==> src/rtl/instr_fetch_if.sv <==
// instr_fetch_if: ROM, pipeline-control and fetched-instruction signals of the fetch stage.
interface instr_fetch_if #(
  parameter int ADDR_WIDTH = 16,
  parameter int DATA_WIDTH = 32
);
  logic [ADDR_WIDTH-1:0] o_rom_addr;
  logic [DATA_WIDTH-1:0] i_rom_instr;
  logic                  i_stall;
  logic                  i_redirect;
  logic [ADDR_WIDTH-1:0] i_redirect_addr;
  logic [DATA_WIDTH-1:0] o_instr;
  logic [ADDR_WIDTH-1:0] o_pc;
  logic                  o_valid;
  modport master (
    output o_rom_addr, o_instr, o_pc, o_valid,
    input  i_rom_instr, i_stall, i_redirect, i_redirect_addr
  );
  modport slave (
    input  o_rom_addr, o_instr, o_pc, o_valid,
    output i_rom_instr, i_stall, i_redirect, i_redirect_addr
  );
endinterface

==> src/rtl/instr_fetch.sv <==
// instr_fetch: PC-driven ROM fetch stage with stall, redirect and BREAK halt.
// Defining INSTR_FETCH_PERF_CNT_EN adds fetch/stall performance counters.
module instr_fetch #(
  parameter int ADDR_WIDTH = 16,
  parameter int DATA_WIDTH = 32
) (
  input  logic               i_clk,
  input  logic               i_rst_n,
  instr_fetch_if.master      bus
`ifdef INSTR_FETCH_PERF_CNT_EN
  ,
  output logic [31:0]        o_fetch_cnt,
  output logic [31:0]        o_stall_cnt
`endif
);
  typedef enum logic [1:0] {IDLE, RUN, HALT} state_t;
  state_t                state_q, state_d;
  logic [ADDR_WIDTH-1:0] pc_q, pc_d, opc_q, opc_d;
  logic [DATA_WIDTH-1:0] instr_q, instr_d;
  logic                  valid_q, valid_d;
  logic                  brk;
  assign brk = bus.i_rom_instr[31:26] == 6'h00 && bus.i_rom_instr[5:0] == 6'h0D;
  always_ff @(posedge i_clk or negedge i_rst_n) begin
    if (!i_rst_n) begin
      state_q <= IDLE;
      pc_q    <= '0;
      opc_q   <= '0;
      instr_q <= '0;
      valid_q <= 1'b0;
    end else begin
      state_q <= state_d;
      pc_q    <= pc_d;
      opc_q   <= opc_d;
      instr_q <= instr_d;
      valid_q <= valid_d;
    end
  end
  always_comb begin
    state_d = state_q;
    pc_d    = pc_q;
    opc_d   = opc_q;
    instr_d = instr_q;
    valid_d = valid_q;
    if (bus.i_redirect) begin
      state_d = RUN;
      pc_d    = bus.i_redirect_addr;
      valid_d = 1'b0;
    end else if (state_q == IDLE) begin
      state_d = RUN;
    end else if (state_q == HALT) begin
      valid_d = 1'b0;
    end else if (!bus.i_stall) begin
      // a BREAK is still delivered, but the PC parks on it
      instr_d = bus.i_rom_instr;
      opc_d   = pc_q;
      valid_d = 1'b1;
      pc_d    = brk ? pc_q : pc_q + ADDR_WIDTH'(1);
      state_d = brk ? HALT : RUN;
    end
  end
  assign bus.o_rom_addr = pc_q;
  assign bus.o_instr    = instr_q;
  assign bus.o_pc       = opc_q;
  assign bus.o_valid    = valid_q;
`ifdef INSTR_FETCH_PERF_CNT_EN
  logic [31:0] fcnt_q, scnt_q;
  logic        run_free;
  assign run_free = state_q == RUN && !bus.i_redirect;
  always_ff @(posedge i_clk or negedge i_rst_n) begin
    if (!i_rst_n) begin
      fcnt_q <= '0;
      scnt_q <= '0;
    end else begin
      fcnt_q <= fcnt_q + {31'd0, run_free && !bus.i_stall};
      scnt_q <= scnt_q + {31'd0, run_free && bus.i_stall};
    end
  end
  assign o_fetch_cnt = fcnt_q;
  assign o_stall_cnt = scnt_q;
`endif
endmodule

==> src/flat_wrapper.sv <==
// flat-port wrapper written by rule: the top's interface ports become plain ports
module instr_fetch_flat 
#(
  parameter int ADDR_WIDTH = 16,
  parameter int DATA_WIDTH = 32
)
  (i_clk, i_rst_n, bus_o_rom_addr, bus_o_instr, bus_o_pc, bus_o_valid, bus_i_rom_instr, bus_i_stall, bus_i_redirect, bus_i_redirect_addr);
  instr_fetch_if #(.ADDR_WIDTH(ADDR_WIDTH), .DATA_WIDTH(DATA_WIDTH)) bus_i ();
  input  logic i_clk;
  input  logic i_rst_n;
  output wire logic [$bits(bus_i.o_rom_addr)-1:0] bus_o_rom_addr;
  output wire logic [$bits(bus_i.o_instr)-1:0] bus_o_instr;
  output wire logic [$bits(bus_i.o_pc)-1:0] bus_o_pc;
  output wire logic [$bits(bus_i.o_valid)-1:0] bus_o_valid;
  input wire logic [$bits(bus_i.i_rom_instr)-1:0] bus_i_rom_instr;
  input wire logic [$bits(bus_i.i_stall)-1:0] bus_i_stall;
  input wire logic [$bits(bus_i.i_redirect)-1:0] bus_i_redirect;
  input wire logic [$bits(bus_i.i_redirect_addr)-1:0] bus_i_redirect_addr;
  assign bus_o_rom_addr = bus_i.o_rom_addr;
  assign bus_o_instr = bus_i.o_instr;
  assign bus_o_pc = bus_i.o_pc;
  assign bus_o_valid = bus_i.o_valid;
  assign bus_i.i_rom_instr = bus_i_rom_instr;
  assign bus_i.i_stall = bus_i_stall;
  assign bus_i.i_redirect = bus_i_redirect;
  assign bus_i.i_redirect_addr = bus_i_redirect_addr;
  instr_fetch #(.ADDR_WIDTH(ADDR_WIDTH), .DATA_WIDTH(DATA_WIDTH)) u_core (.i_clk(i_clk), .i_rst_n(i_rst_n), .bus(bus_i));
endmodule
==> config.mk <==
export PLATFORM = asap7
export DESIGN_NAME = instr_fetch_flat
export DESIGN_NICKNAME = d
export VERILOG_FILES = /design/src/rtl/instr_fetch_if.sv /design/src/rtl/instr_fetch.sv /design/src/flat_wrapper.sv
export SDC_FILE = /design/constraint.sdc
export NUM_CORES = 1
export LEC_CHECK = 0
export ABC_AREA = 1
export BUFFER_PORTS_ARGS = -buffer_cell BUFx2_ASAP7_75t_R
export CAP_MARGIN = 20
export CORE_ASPECT_RATIO = 0.5
export CORE_MARGIN = 2
export CORE_UTILIZATION = 58
export CORNER = TC
export DETAILED_ROUTE_END_ITERATION = 10
export PLACE_DENSITY = 0.93
export SKIP_LAST_GASP = 1
export SYNTH_ARGS = -nofsm -noshare
export SYNTH_HDL_FRONTEND = slang
export SYNTH_SLANG_ARGS = --single-unit
export TNS_END_PERCENT = 10
==> constraint.sdc <==
# times in ps, capacitances in fF
create_clock -name i_clk -period 410 [get_ports i_clk]
set_clock_uncertainty 10 [all_clocks]
set_input_delay 61.5 -clock i_clk [delete_from_list [all_inputs] [get_ports i_clk]]
set_output_delay 61.5 -clock i_clk [all_outputs]
set_load 0.5 [all_outputs]
[Yosys cells after proc, flatten, opt, wreduce, memory -nomap -nowiden]
Cells that the tools add are included.
Word-level totals
  register bits: 67
  output and inout port bits: 65
  logic and storage cells: 40
Cells by class
  add/subtract/negate cells: 1
  equality and inequality tests: 9
  mux-type cells: 14
  bitwise logic cells: 4
  reductions and logical operators: 7
Operator list (number)
  16-bit two-way mux: 5
  16-bit by 1-bit adder with 16-bit output (second input constant): 1
  2-bit two-way mux: 5
  4-bit AND reduction: 2
  6-bit by 4-bit equality test with 1-bit output (second input constant): 1
  6-bit zero test: 1
  2-bit != test (second input constant): 3
  3-bit by 1-bit != test with 1-bit output (second input constant): 2
  1-bit two-way mux: 4
  1-bit inverter: 4
  2-bit AND reduction: 2
  3-bit by 2-bit != test with 1-bit output (second input constant): 1
  2-bit equality test (second input constant): 1
  2-bit zero test: 1
  2-bit by 1-bit != test with 1-bit output (second input constant): 1
  1-bit logical AND: 1

[Logic depth before layout (Yosys ltp)]
Gate-level depths: netlist of run 1.
  depth after elaboration: 7
  depth in mapped cells: 9
  depth with buffers taken out: 7

[Least setup slack after synthesis of run 1]
OpenSTA, ideal clock, no wires.
  path type: flip-flop to flip-flop
  from: reg u_core.pc_q[2], in the netlist u_core.bus.o_rom_addr[2]
  to: reg u_core.pc_q[8], in the netlist u_core.bus.o_rom_addr[8]
  data arrival time: 216.7 ps
  data required time: 375.3 ps
  setup slack: 158.6 ps
  stages on the path, launching flop included: 7
  buffers on the path: 0
  clock period less this slack: 251.4 ps
  cells stage by stage: DFFASRHQNx1 NOR2x1 NAND2x2 NOR2x2 XOR2x2 NOR2x1 OAI21x1
On the way
  cells in the longest elaborated chain, start to end: 6
RTL lines
  from (decl): line instr_fetch.sv:18  | logic [ADDR_WIDTH-1:0] pc_q, pc_d, opc_q, opc_d;
  from (signal assigned): line instr_fetch.sv:32  | pc_q <= pc_d;
  16-bit by 1-bit adder with 16-bit output: line instr_fetch.sv:57  | pc_d = brk ? pc_q : pc_q + ADDR_WIDTH'(1);
  16-bit two-way mux: line instr_fetch.sv:57
  16-bit two-way mux: line instr_fetch.sv:52  | end else if (!bus.i_stall) begin
  16-bit two-way mux: line instr_fetch.sv:50  | end else if (state_q == HALT) begin
  16-bit two-way mux: line instr_fetch.sv:48  | end else if (state_q == IDLE) begin
  16-bit two-way mux: line instr_fetch.sv:44  | if (bus.i_redirect) begin
Every way passes these cells. The select of a mux whose other input is x is not followed.
A chain may end at the register's enable or synchronous reset.

[Final worst setup path of run 1]
  from: reg u_core.pc_q[0], in the netlist u_core.bus.o_rom_addr[0]
  to: reg u_core.pc_q[8], in the netlist u_core.bus.o_rom_addr[8]
The elaborated chain is that of the path after synthesis.

==> metrics.md, run 1 <==
| Metric | Value |
|---|---|
| Run status | finished clean |
| FF-to-FF Start | u_core.bus.o_rom_addr[0] |
| Die area | ~200 um^2 |
| Worst slack at placement | 82.6 ps |
| DRC Markers | 0 |
| CP delay by family, top | simple AND/OR/NAND/NOR gates |
| Total CTS buffers | 9 |
| Post-synthesis register bit count | 67 |
| Final routed wirelength across all metal layers | around 1.2 mm |
| Die outline width | 18.0 um |
| Global route total overflow | 0 |
| Per-cell via count in the routed design | 6.19 |
| R2r endpoint | u_core.bus.o_rom_addr[8] |
| Synth-to-Final Area Change | 22.0% |
| Via count of the first global-routing pass | between 3000 and 4000 |
| Crit path depth | 6 |
| Share of Yosys cell area claimed by the top area cell type | 44.6% |
| Clock transition at the registers of the reported paths | 23 ps |
| Maximum number of pins on one net before global-route repair | 68 |
| Highest cell delay on the worst timing path | 95 ps |
| Commonest cells in the netlist | 71 x INVx1, 67 x DFFASRHQNx1, 49 x NOR2x1 |
| Power Total | 0.513 mW |
| Reg2reg setup slack | around 120 ps |
| Initial drt markers | 130 |
| Latest clock arrival within the worst-skew pair | around 63 ps |
| Bufs and invs on worst path | 0 |
| Arithmetic-cell share of the synthesized area counting full adders, half adders and majority gates | 0% |
| PnR worst setup slack | about 120 ps |
| Post-DP HPWL | 951 um |
| Launching element type of the critical path | register |
| Yosys top cell by area | DFFASRHQNx1 |
| CTS root buf | BUFx4 |
| Power per Cell Area | 7390 nW/um^2 |
| Least-Margin Pin Slew | 124 ps |
| Global-route total usage across every layer | between 7 and 8% |
| Clock Sink Count | 67 |
| Xor and xnor fraction of the mapped netlist area | under 10% |
| Required time of the critical path | 444 ps |
| Maximum fanout along the worst path | 7 |
| Number of detailed-route iterations in the first pass | 6 |
| Hold crit path type | input pin to async pin |
| Antenna diode count | 0 |
| Synthesized area | around 57 um^2 |
| Most common cell in the synthesized netlist | INVx1 |
| Fillers | approximately 500 |
| Core footprint | between 90 and 100 um^2 |
| Data arrival at the endpoint of the critical path | 322 ps |
| # placed instances | around 630 |
| Master of the slowest instance on the critical path | DFFASRHQNx1 |
| Rel. slew slack | 61.3% |
| Number of nets still failing antenna checks after routing | 0 |
| Ratio of cells with drive above 1 in the final layout | between 30% and 40% |
| Unrepaired setup endpoints after global routing | no |
| Setup bufs post-CTS | 0 |
| Vias after detailed routing | between 4000 and 5000 |
| Post-placement cell area | 67.6 um^2 |
| CTS H-Tree Depth | 3 |
| FFs w/ async S/R, synth | 100% |
| Final Cycle Share | 70.2% |
| Yosys synthesis warning count | 1 |
| Syn Area/Cell | 0.136 um^2 |
| Most used flip-flop cell after synthesis | DFFASRHQNx1 |
| Number of max-cap violations | 0 |
| Count of hold-fix buffers inserted at cts | 0 |
| Category of the critical setup timing path | register to register |
| Starting utilization of the core area | 60.6% |
| Weighted congestion reported at the end of routability-driven placement | 0.576 |
| Lkg Pwr | between 40 and 50 nW |
| Setup TNS | 0 ps |
| WL per Instance | 1.89 um |
| Maximum clock insertion buffer count | 2 |
| Maximum ir drop on the vdd rail | 2260 uV |
| Clock tree from TritonCTS | done |
| Hold Vio Cnt, Final | 0 |
| Layout Nets | 644 |
| I/O pin count | 117 |
| Gate count of the mapped netlist | 419 |
| Vertical extent of the die | ~11 um |
| Crit path top cell by count | NOR2x2 |
| Largest family of logic cells by synthesized area | simple AND/OR/NAND/NOR gates |
| Max Fclk | 3.47 GHz |
| Resized cells post-CTS | 0 |
| Wire length of the first global-routing pass | 1.94 mm |
| Worst Reg2Reg Path Length in Cells | 6 |
| Area of all placed cells without fillers | 69.5 um^2 |
| Number of setup violations in the final report | 0 |
| Std-Cell Rows | 25 |
| Number of slew-limit violations in the final report | 0 |
| Area fraction in compound gates after synthesis | 19.2% |
| Sequential cell area fraction in the yosys report | 44.6% |
| Main area contributors after synthesis | DFFASRHQNx1 45%, NOR2x1 7.5%, OAI21x1 7.2% |
| Crit-path cells | NOR2x2, NAND2x2, NOR2x2, XOR2x2, NOR2x1, OAI21x1 |
| IO buf count | 116 |
| Layout Cells excl Fill | 647 |
| Number of distinct library cells after synthesis | 27 |
| Final critical-path required period | 288 ps |
| Area share of and/or/nand/nor cells after synthesis | 23.6% |
| Category of the worst setup path capture point | register |
==> power by group <==
part,leakage (nW),internal (mW),switching (mW)
Combinational,30.8,0.0724,0.0750
Sequential,12.0,0.193,0.0252
Clock,2.36,0.0728,0.0747
Total,45.2,0.338,0.175
==> area by class of cell <==
type | instances | area, um^2 | area share [%]
clock buffers | 12 | 1.50 | 2.16
clock inverters | 4 | 0.365 | 0.525
inverters | 81 | 3.69 | 5.31
multi-input cells | 244 | 25.0 | 35.9
flip-flops and latches | 67 | 25.4 | 36.6
well taps | 50 | 1.46 | 2.10
tie cells | 67 | 2.93 | 4.22
repair buffers | 122 | 9.16 | 13.2
==> cells in the final DEF (no fill, tap or decap), drive strengths merged, types with 2 or more instances in the layout <==
| master | Yosys | routed |
|---|---|---|
| AND4 | 2 | 2 |
| OAI21 | 35 | 35 |
| BUF | 26 | 134 |
| AOI21 | 7 | 7 |
| OR3 | 3 | 3 |
| NOR2 | 53 | 53 |
| DFFASRHQN | 67 | 67 |
| TIEHI | 1 | 67 |
| INV | 81 | 85 |
| XOR2 | 4 | 4 |
| AND3 | 3 | 3 |
| AND2 | 11 | 11 |
| NAND2 | 57 | 57 |
| NAND3 | 6 | 6 |
| AO21 | 27 | 27 |
| OA21 | 32 | 32 |
==> per-stage QoR <==
stage | hold slack, ps | util [%]
floorplan | 30.3 | -
detailed placement | 59.0 | 71.9
global route | 3.60 | 73.9
global placement | 57.4 | 71.9
finish | 4.93 | 73.9
CTS | 6.63 | 73.9
==> kinds of logic (layout without fill, tap and decap cells) <==
logic type	count (synthesis)	after routing
compound gates	103	103
xor+xnor	4	4
buf+inv	107	219
flops	67	67
other cells	1	67
simple gates	137	137
==> sequential cells by signal (all words and copies together), names as in the netlist <==
register,count
u_core.bus.o_rom_addr,16
u_core.bus.o_valid,1
u_core.bus.o_pc,16
u_core.state_q,2
u_core.bus.o_instr,32
==> worst max-delay path by stage <==
stage,start,endpoint,slack [ps]
floorplan,u_core.bus.o_rom_addr[2],u_core.bus.o_rom_addr[8],159
global placement,bus_i_redirect,u_core.bus.o_rom_addr[8],86
detailed placement,bus_i_redirect,u_core.bus.o_rom_addr[12],83
CTS,u_core.bus.o_rom_addr[0],u_core.bus.o_rom_addr[8],125
global route,u_core.bus.o_rom_addr[0],u_core.bus.o_rom_addr[8],117
finish,u_core.bus.o_rom_addr[0],u_core.bus.o_rom_addr[8],122
==> routing by layer <==
layer	track usage [%]	up-vias	share of wire, %	wire length [um]
M4	3.03	84	10	126
M2	15.9	2096	35	422
M7	0	-	0	0
M3	14.3	271	46	560
M6	0	0	0	0
M5	4.17	0	9.1	111
M1	-	1556	-	-
No activity file was read; power rests on OpenSTA's default activity.
==> inputs of run 2 (changes only) <==
- CORE_UTILIZATION: 58 -> 49
- PLACE_DENSITY: 0.93 -> 0.84
- clock period: 410 -> 240 ps (I/O delays scaled with it)
==> run 2 against run 1 <==
Effect of this change:
- the flow now finishes with violations (negative setup slack)
- largest power group unchanged
- total power rose by 80%
- final area rose by 12%
- die area rose by 13%
- combinational power rose by 120%
- critical path depth fell by 3
- highest routed layer unchanged
- via count rose by 12%
- global-route usage fell by 0.30 points
- flip-flop and latch count did not move
- hold slack got worse by 3.5 ps
- sequential share of layout area fell by 4.0 points
==> metrics.md, run 2 (synthesis gave the netlist of run 1 again) <==
| Metric | Value |
|---|---|
| Hold Vio Cnt, Final | 0 (unchanged) |
| Cell depth of the worst hold path | 4 |
| I/O pin count | 117 (unchanged) |
| Highest cell delay on the worst timing path | 65 ps (-30 ps) |
| Via count of the first global-routing pass | 4321 (+14%) |
| Sw Ratio | 32.9% (-1.2 points) |
| Crit-path cells | BUFx3, INVx2, BUFx2 |
| Number of detailed-route iterations in the first pass | 4 (-2) |
| Required time of the critical path | 194 ps (-250 ps) |
| Layout Nets | 746 (+16%) |
| IO buf count | 116 (unchanged) |
| Clock transition at the registers of the reported paths | 23 ps (about the same) |
| WL per Instance | 1.82 um (-3.7%) |
| Die area | 224 um^2 (+13%) |
| Worst Reg2Reg Path Length in Cells | 6 (unchanged) |
| Maximum ir drop on the vdd rail | 4340 uV (+92%) |
| R2r endpoint | u_core.bus.o_rom_addr[8] |
| Number of setup violations in the final report | 3 (+3) |
| Number of nets still failing antenna checks after routing | 0 (unchanged) |
| Sequential cell fraction of total power | 38.7% (-3.8 points) |
| Area of all placed cells without fillers | 77.9 um^2 (+12%) |
| Leading cell type in the layout, fill and taps excluded | BUFx2 |
| WHS | 1.40 ps (-3.53 ps) |
| Number of slew-limit violations in the final report | 0 (unchanged) |
| Synth-to-Final Area Change | 36.8% |
| Post-placement cell area | 69.9 um^2 (+3.5%) |
| Unrepaired setup endpoints after global routing | yes |
| Run status | finished, violations left |
| PnR worst setup slack | -1.18 ps (-123 ps) |
| CTS H-Tree Depth | 3 (unchanged) |
| Final critical-path required period | 241 ps |
| Most used cells in the layout excluding fill and tap cells | 184 x BUFx2, 67 x INVx1, 67 x DFFASRHQNx1, 67 x TIEHIx1, 49 x NOR2x1 |
| Largest register FFs | 32 (unchanged) |
| Per-cell via count in the routed design | 5.97 (-3.6%) |
| Category of the critical setup timing path | register to output pin |
| Final Cycle Share | 100% |
| Launching element type of the critical path | register |
| Hold Startpoint | bus_i_redirect_addr[7] |
| Net Switching | 0.304 mW (+74%) |
| Max Fclk | 4.15 GHz |
| Clk network pwr share | 26.4% (-2.3 points) |
| Sink of the worst hold path | u_core.bus.o_rom_addr[7] |
| Data arrival at the endpoint of the critical path | 195 ps (-126 ps) |
| Ratio of cells with drive above 1 in the final layout | 45.5% (+10 points) |
| Vias after detailed routing | 4497 (+12%) |
| Least-Margin Pin Slew | 99.3 ps (-24.6 ps) |
| Rel. slew slack | 69.0% (+7.7 points) |
| Std-Cell Rows | 27 (+8.0%) |
| Master of the slowest instance on the critical path | DFFASRHQNx1 |
| Internal power | 0.619 mW (+83%) |
| Violations in the final reports | negative setup slack |
| Core utilization of the finished layout | 70.4% (-3.4 points) |
| Power share of the combinational group | 34.9% (+6.2 points) |
| Power per Cell Area | 11800 nW/um^2 (+60%) |
| Total CTS buffers | 9 (unchanged) |
| Global-route total usage across every layer | 7.30% (-0.30 points) |
| Reg2reg setup slack | 0.4 ps (-122 ps) |
| Category of the worst setup path capture point | output pin |
| CTS root buf | BUFx4 |
| Clock Sink Count | 67 (unchanged) |
| Core footprint | 111 um^2 (+18%) |
| Maximum clock insertion buffer count | 2 (unchanged) |
| Fillers | 585 (+17%) |
| Vertical extent of the die | 11.6 um (+5.6%) |
| Maximum fanout along the worst path | 4 (-3) |
| DRC Markers | 0 (unchanged) |
| Latest clock arrival within the worst-skew pair | 63 ps (about the same) |
| Post-DP HPWL | 1.01 mm (+5.9%) |
| Starting utilization of the core area | 51.5% (-9.1 points) |
| Final routed wirelength across all metal layers | 1.37 mm (+12%) |
| Maximum number of pins on one net before global-route repair | 41 (-40%) |
| Weighted congestion reported at the end of routability-driven placement | 0.537 (-6.8%) |
| Lkg Pwr | 54.4 nW (+20%) |
| Antenna diode count | 0 (unchanged) |
| Initial drt markers | 33 (-75%) |
| Hold crit path type | input pin to register |
| Number of max-cap violations | 0 (unchanged) |
| Global route total overflow | 0 (unchanged) |
| Clock tree from TritonCTS | done |
| FF-to-FF Start | u_core.bus.o_rom_addr[6] |
| Power Total | 0.923 mW (+80%) |
| Wire length of the first global-routing pass | 2.11 mm (+8.7%) |
| Die outline width | 19.2 um (+6.8%) |
-- run 2: power by group through the flow --
stage	Clock, mW	Combinational, mW	Sequential, mW
2_1_floorplan	0	0.190	0.364
3_3_place_gp	0	0.286	0.365
3_5_place_dp	0	0.289	0.366
4_1_cts	0.246	0.308	0.357
5_1_grt	0.256	0.341	0.359
6_report	0.244	0.322	0.357
-- run 2: area by class of cell --
cell class | instances | area (um^2) | share of cell area (%)
sequential | 67 | 25.4 | 32.6
multi-input combinational | 244 | 25.0 | 32.1
timing repair buffer | 224 | 17.5 | 22.4
inverter | 81 | 3.76 | 4.83
tie | 67 | 2.93 | 3.76
clock buffer | 13 | 1.57 | 2.02
tap | 54 | 1.57 | 2.02
clock inverter | 3 | 0.219 | 0.281
-- run 2: worst max path at each step --
stage                              startpoint                  endpoint  slack [ps]
CTS                  u_core.bus.o_rom_addr[4]         bus_o_rom_addr[4]         -12
global route        u_core.bus.o_rom_addr[11]        bus_o_rom_addr[11]          -8
global placement           bus_i_rom_instr[3]  u_core.bus.o_rom_addr[8]           4
detailed placement         bus_i_rom_instr[3]  u_core.bus.o_rom_addr[8]           1
finish              u_core.bus.o_rom_addr[11]        bus_o_rom_addr[11]          -1
floorplan            u_core.bus.o_rom_addr[2]  u_core.bus.o_rom_addr[8]          -7
-- run 2: per-layer routing --
layer  vias up  track usage [%]  part of all wire [%]  wire [um]
M1        1760                -                     -          -
M2        2374             13.9                    33        455
M3         272             15.6                    50        688
M4          91             2.90                   9.8        134
M5           0             3.11                   6.6         91
M6           0                0                     0          0
M7           -                0                     0          0
-- run 2: stage by stage --
step,instances,setup slack [ps],setup TNS (ps)
global route,753,-8.36,-66.3
finish,753,-1.18,-3.28
global placement,657,4.48,0
detailed placement,657,1.07,0
floorplan,485,-6.79,-6.79
CTS,731,-12.3,-64.9
-- run 2: worst max-delay path, delay by kind of cell, from the launching register on --
| family | cells | cell delay, ps |
|---|---|---|
| flip-flops | 1 | 65 |
| buffers and inverters | 3 | 67 |
-- run 2: what timing repair did --
item                                    4_1_cts  5_1_grt
pin swaps                                     0        1
endpoints found under the hold margin        59       11
setup buffers                                 2       10
endpoints found under the setup margin       13       33
resized for setup                             0        8
cloned                                        0        1
hold buffers                                 56       11
==> inputs of run 3 (changes only) <==
- CORE_UTILIZATION: 49 -> 58
- PLACE_DENSITY: 0.84 -> 0.93
- SETUP_SLACK_MARGIN: not set -> 50.0
- clock period: 240 -> 310 ps (I/O delays scaled with it)
==> run 3 against run 2 <==
Effect of this change:
- the flow now finishes without violations
- sequential share of layout area grew 2.2 points
- non-clock buffer count shrank 56
- worst setup slack gained 49 ps
- final area shrank 6.4%
- critical path type unchanged
- critical endpoint is now bus_o_rom_addr[4]
- highest routed layer unchanged
==> metrics.md, run 3 (synthesis gave the netlist of run 1 again) <==
| Metric | Value |
|---|---|
| Resized cells post-CTS | 0 (unchanged) |
| Number of detailed-route iterations in the first pass | 3 (-1) |
| Final critical-path required period | approximately 260 ps |
| M2 Routed Length | 417 um (-8.4%) |
| CP delay by family, top | buffers and inverters |
| Die area | 198 um^2 (-11%) |
| Setup TNS | 0 ps (+3.28 ps) |
| Least-Margin Pin Slew | 132 ps (+32.7 ps) |
| Crit-path cells | BUFx3, INVx1, BUFx2 |
| Number of slew-limit violations in the final report | 0 (unchanged) |
| Bufs and invs on worst path | 3 (unchanged) |
| Final routed wirelength across all metal layers | 1.24 mm (-9.3%) |
| Rel. slew slack | 58.7% (-10 points) |
| Latest clock arrival within the worst-skew pair | 64 ps (about the same) |
| Leading cell type in the layout, fill and taps excluded | BUFx2 |
| Number of max-cap violations | 0 (unchanged) |
| Launching element type of the critical path | register |
| Synth-to-Final Area Change | 28.0% |
| Ratio of cells with drive above 1 in the final layout | 40.0% (-5.5 points) |
| Required time of the critical path | 254 ps (+59 ps) |
| Category of the worst setup path capture point | output pin |
| Highest cell delay on the worst timing path | 68 ps (+3 ps) |
| CTS root buf | BUFx4 |
| IO buf count | 116 (unchanged) |
| CTS H-Tree Depth | 3 (unchanged) |
| Maximum fanout along the worst path | 4 (unchanged) |
| Core footprint | 94.0 um^2 (-15%) |
| Hold Vio Cnt, Final | 0 (unchanged) |
| Weighted congestion reported at the end of routability-driven placement | 0.581 (+8.2%) |
| Number of nets still failing antenna checks after routing | 0 (unchanged) |
| Unrepaired setup endpoints after global routing | yes |
| Most used cells in the layout excluding fill and tap cells | 153 x BUFx2, 71 x INVx1, 67 x DFFASRHQNx1, 67 x TIEHIx1, 49 x NOR2x1 |
| FF-to-FF Start | u_core.bus.o_rom_addr[5] |
| Wire length of the first global-routing pass | 1.96 mm (-6.8%) |
| Via count of the first global-routing pass | 3951 (-8.6%) |
| Total CTS buffers | 9 (unchanged) |
| Starting utilization of the core area | 60.6% (+9.1 points) |
| Worst setup path start | u_core.bus.o_rom_addr[4] |
| Post-DP HPWL | 960 um (-4.7%) |
| Sequential cell area | 25.4 um^2 (unchanged) |
| Vias after detailed routing | 4253 (-5.4%) |
| Maximum ir drop on the vdd rail | 3030 uV (-30%) |
| Fillers | 464 (-21%) |
| Vertical extent of the die | 11.0 um (-5.3%) |
| Run status | finished clean |
| DRC Markers | 0 (unchanged) |
| M3 layer wire length in the routed design | 585 um (-15%) |
| Clock Sink Count | 67 (unchanged) |
| Maximum clock insertion buffer count | 2 (unchanged) |
| Antenna diode count | 0 (unchanged) |
| Data arrival at the endpoint of the critical path | 206 ps (+11 ps) |
| I/O pin count | 117 (unchanged) |
| Initial drt markers | 114 (+250%) |
| Clock tree from TritonCTS | done |
| WL per Instance | 1.79 um (-1.5%) |
| Die outline width | 18.0 um (-6.4%) |
| Number of setup violations in the final report | 0 (-3) |
| Global-route total usage across every layer | 7.70% (+0.40 points) |
| M4 layer wire length in the routed design | 131 um (-2.2%) |
| Maximum number of pins on one net before global-route repair | 59 (+44%) |
| Master of the slowest instance on the critical path | DFFASRHQNx1 |
| Layout Nets | 690 (-7.5%) |
| WHS | 3.07 ps (+1.66 ps) |
| Hold crit path type | input pin to async pin |
| Lkg Pwr | 48.6 nW (-11%) |
| Global route total overflow | 0 (unchanged) |
| Category of the critical setup timing path | register to output pin |
| Largest register FFs | 32 (unchanged) |
| Multi-input combinational cell area | 25.0 um^2 (about the same) |
| Std-Cell Rows | 25 (-7.4%) |
| Per-cell via count in the routed design | 6.14 (+2.8%) |
| Power per Cell Area | 9220 nW/um^2 (-22%) |
| Clock transition at the registers of the reported paths | 25 ps (+2 ps) |
| Max Fclk | 3.81 GHz |
| Final Cycle Share | 84.7% |
-- run 3: cell types whose count changed in the layout (fill, tap and decap cells not counted), sizes merged --
cell,before,now
INV,84,86
BUF,237,179
-- run 3: where the power goes --
| part | switching [mW] | internal (mW) | leakage (nW) |
|---|---|---|---|
| sequential | 0.0262 | 0.255 | 12.0 |
| combinational | 0.110 | 0.108 | 34.7 |
| clock | 0.0989 | 0.0741 | 1.92 |
-- run 3: layout make-up --
type | count | share of cell area, %
Multi-Input combinational cell | 244 | 34.2
Sequential cell | 67 | 34.8
Timing Repair Buffer | 168 | 17.6
Tap cell | 50 | 2.00
Tie cell | 67 | 4.02
Clock inverter | 5 | 0.620
Inverter | 81 | 5.06
Clock buffer | 11 | 1.60
-- run 3: worst paths after layout --
| path | depth (start not counted) | end | slack [ps] |
|---|---|---|---|
| worst min register to register | 1 | u_core.state_q[1] | 57 |
| min in group i_clk | 4 | u_core.bus.o_rom_addr[9] | 5 |
| worst max-delay path | 3 | bus_o_rom_addr[4] | 48 |
| max in group asynchronous | 3 | u_core.bus.o_pc[5] | 184 |
| worst min-delay path | 2 | u_core.bus.o_instr[17] | 3 |
| worst max register to register | 6 | u_core.bus.o_rom_addr[8] | 49 |
-- run 3: timing repair --
action | 4_1_cts | 5_1_grt
setup endpoints to repair | 6 | 15
setup buffers | 2 | 2
endpoints found under the hold margin | 63 | 0
cloned | 0 | 0
hold buffers | 36 | 0
-- run 3: per-stage QoR --
step,utilization [%],worst slack (ps),total power [mW],cell area (um^2),std cells
5_1_grt,77.5,38.7,0.697,72.9,693
3_5_place_dp,72.6,32.6,0.496,68.3,637
2_1_floorplan,-,58.6,0.429,59.8,485
4_1_cts,77.3,46.1,0.674,72.7,691
3_3_place_gp,72.6,40.0,0.493,68.3,637
6_report,77.5,47.6,0.672,72.9,693
-- run 3: worst register-to-register path: stages, from the launching register on --
cell	delay [ps]
DFFASRHQNx1	80
NOR2x1	36
NAND2x1	30
NOR2x2	22
XOR2x2	39
NOR2x1	12
OAI21x1	17
-- run 3: metal layers --
layer / track usage, % / up-vias / part of all wire (%)
M1: - / 1648 / -
M2: 15.8 / 2206 / 34
M3: 15.0 / 307 / 47
M4: 2.82 / 92 / 11
M5: 4.15 / 0 / 8.6
M6: 0 / 0 / 0
M7: 0 / - / 0
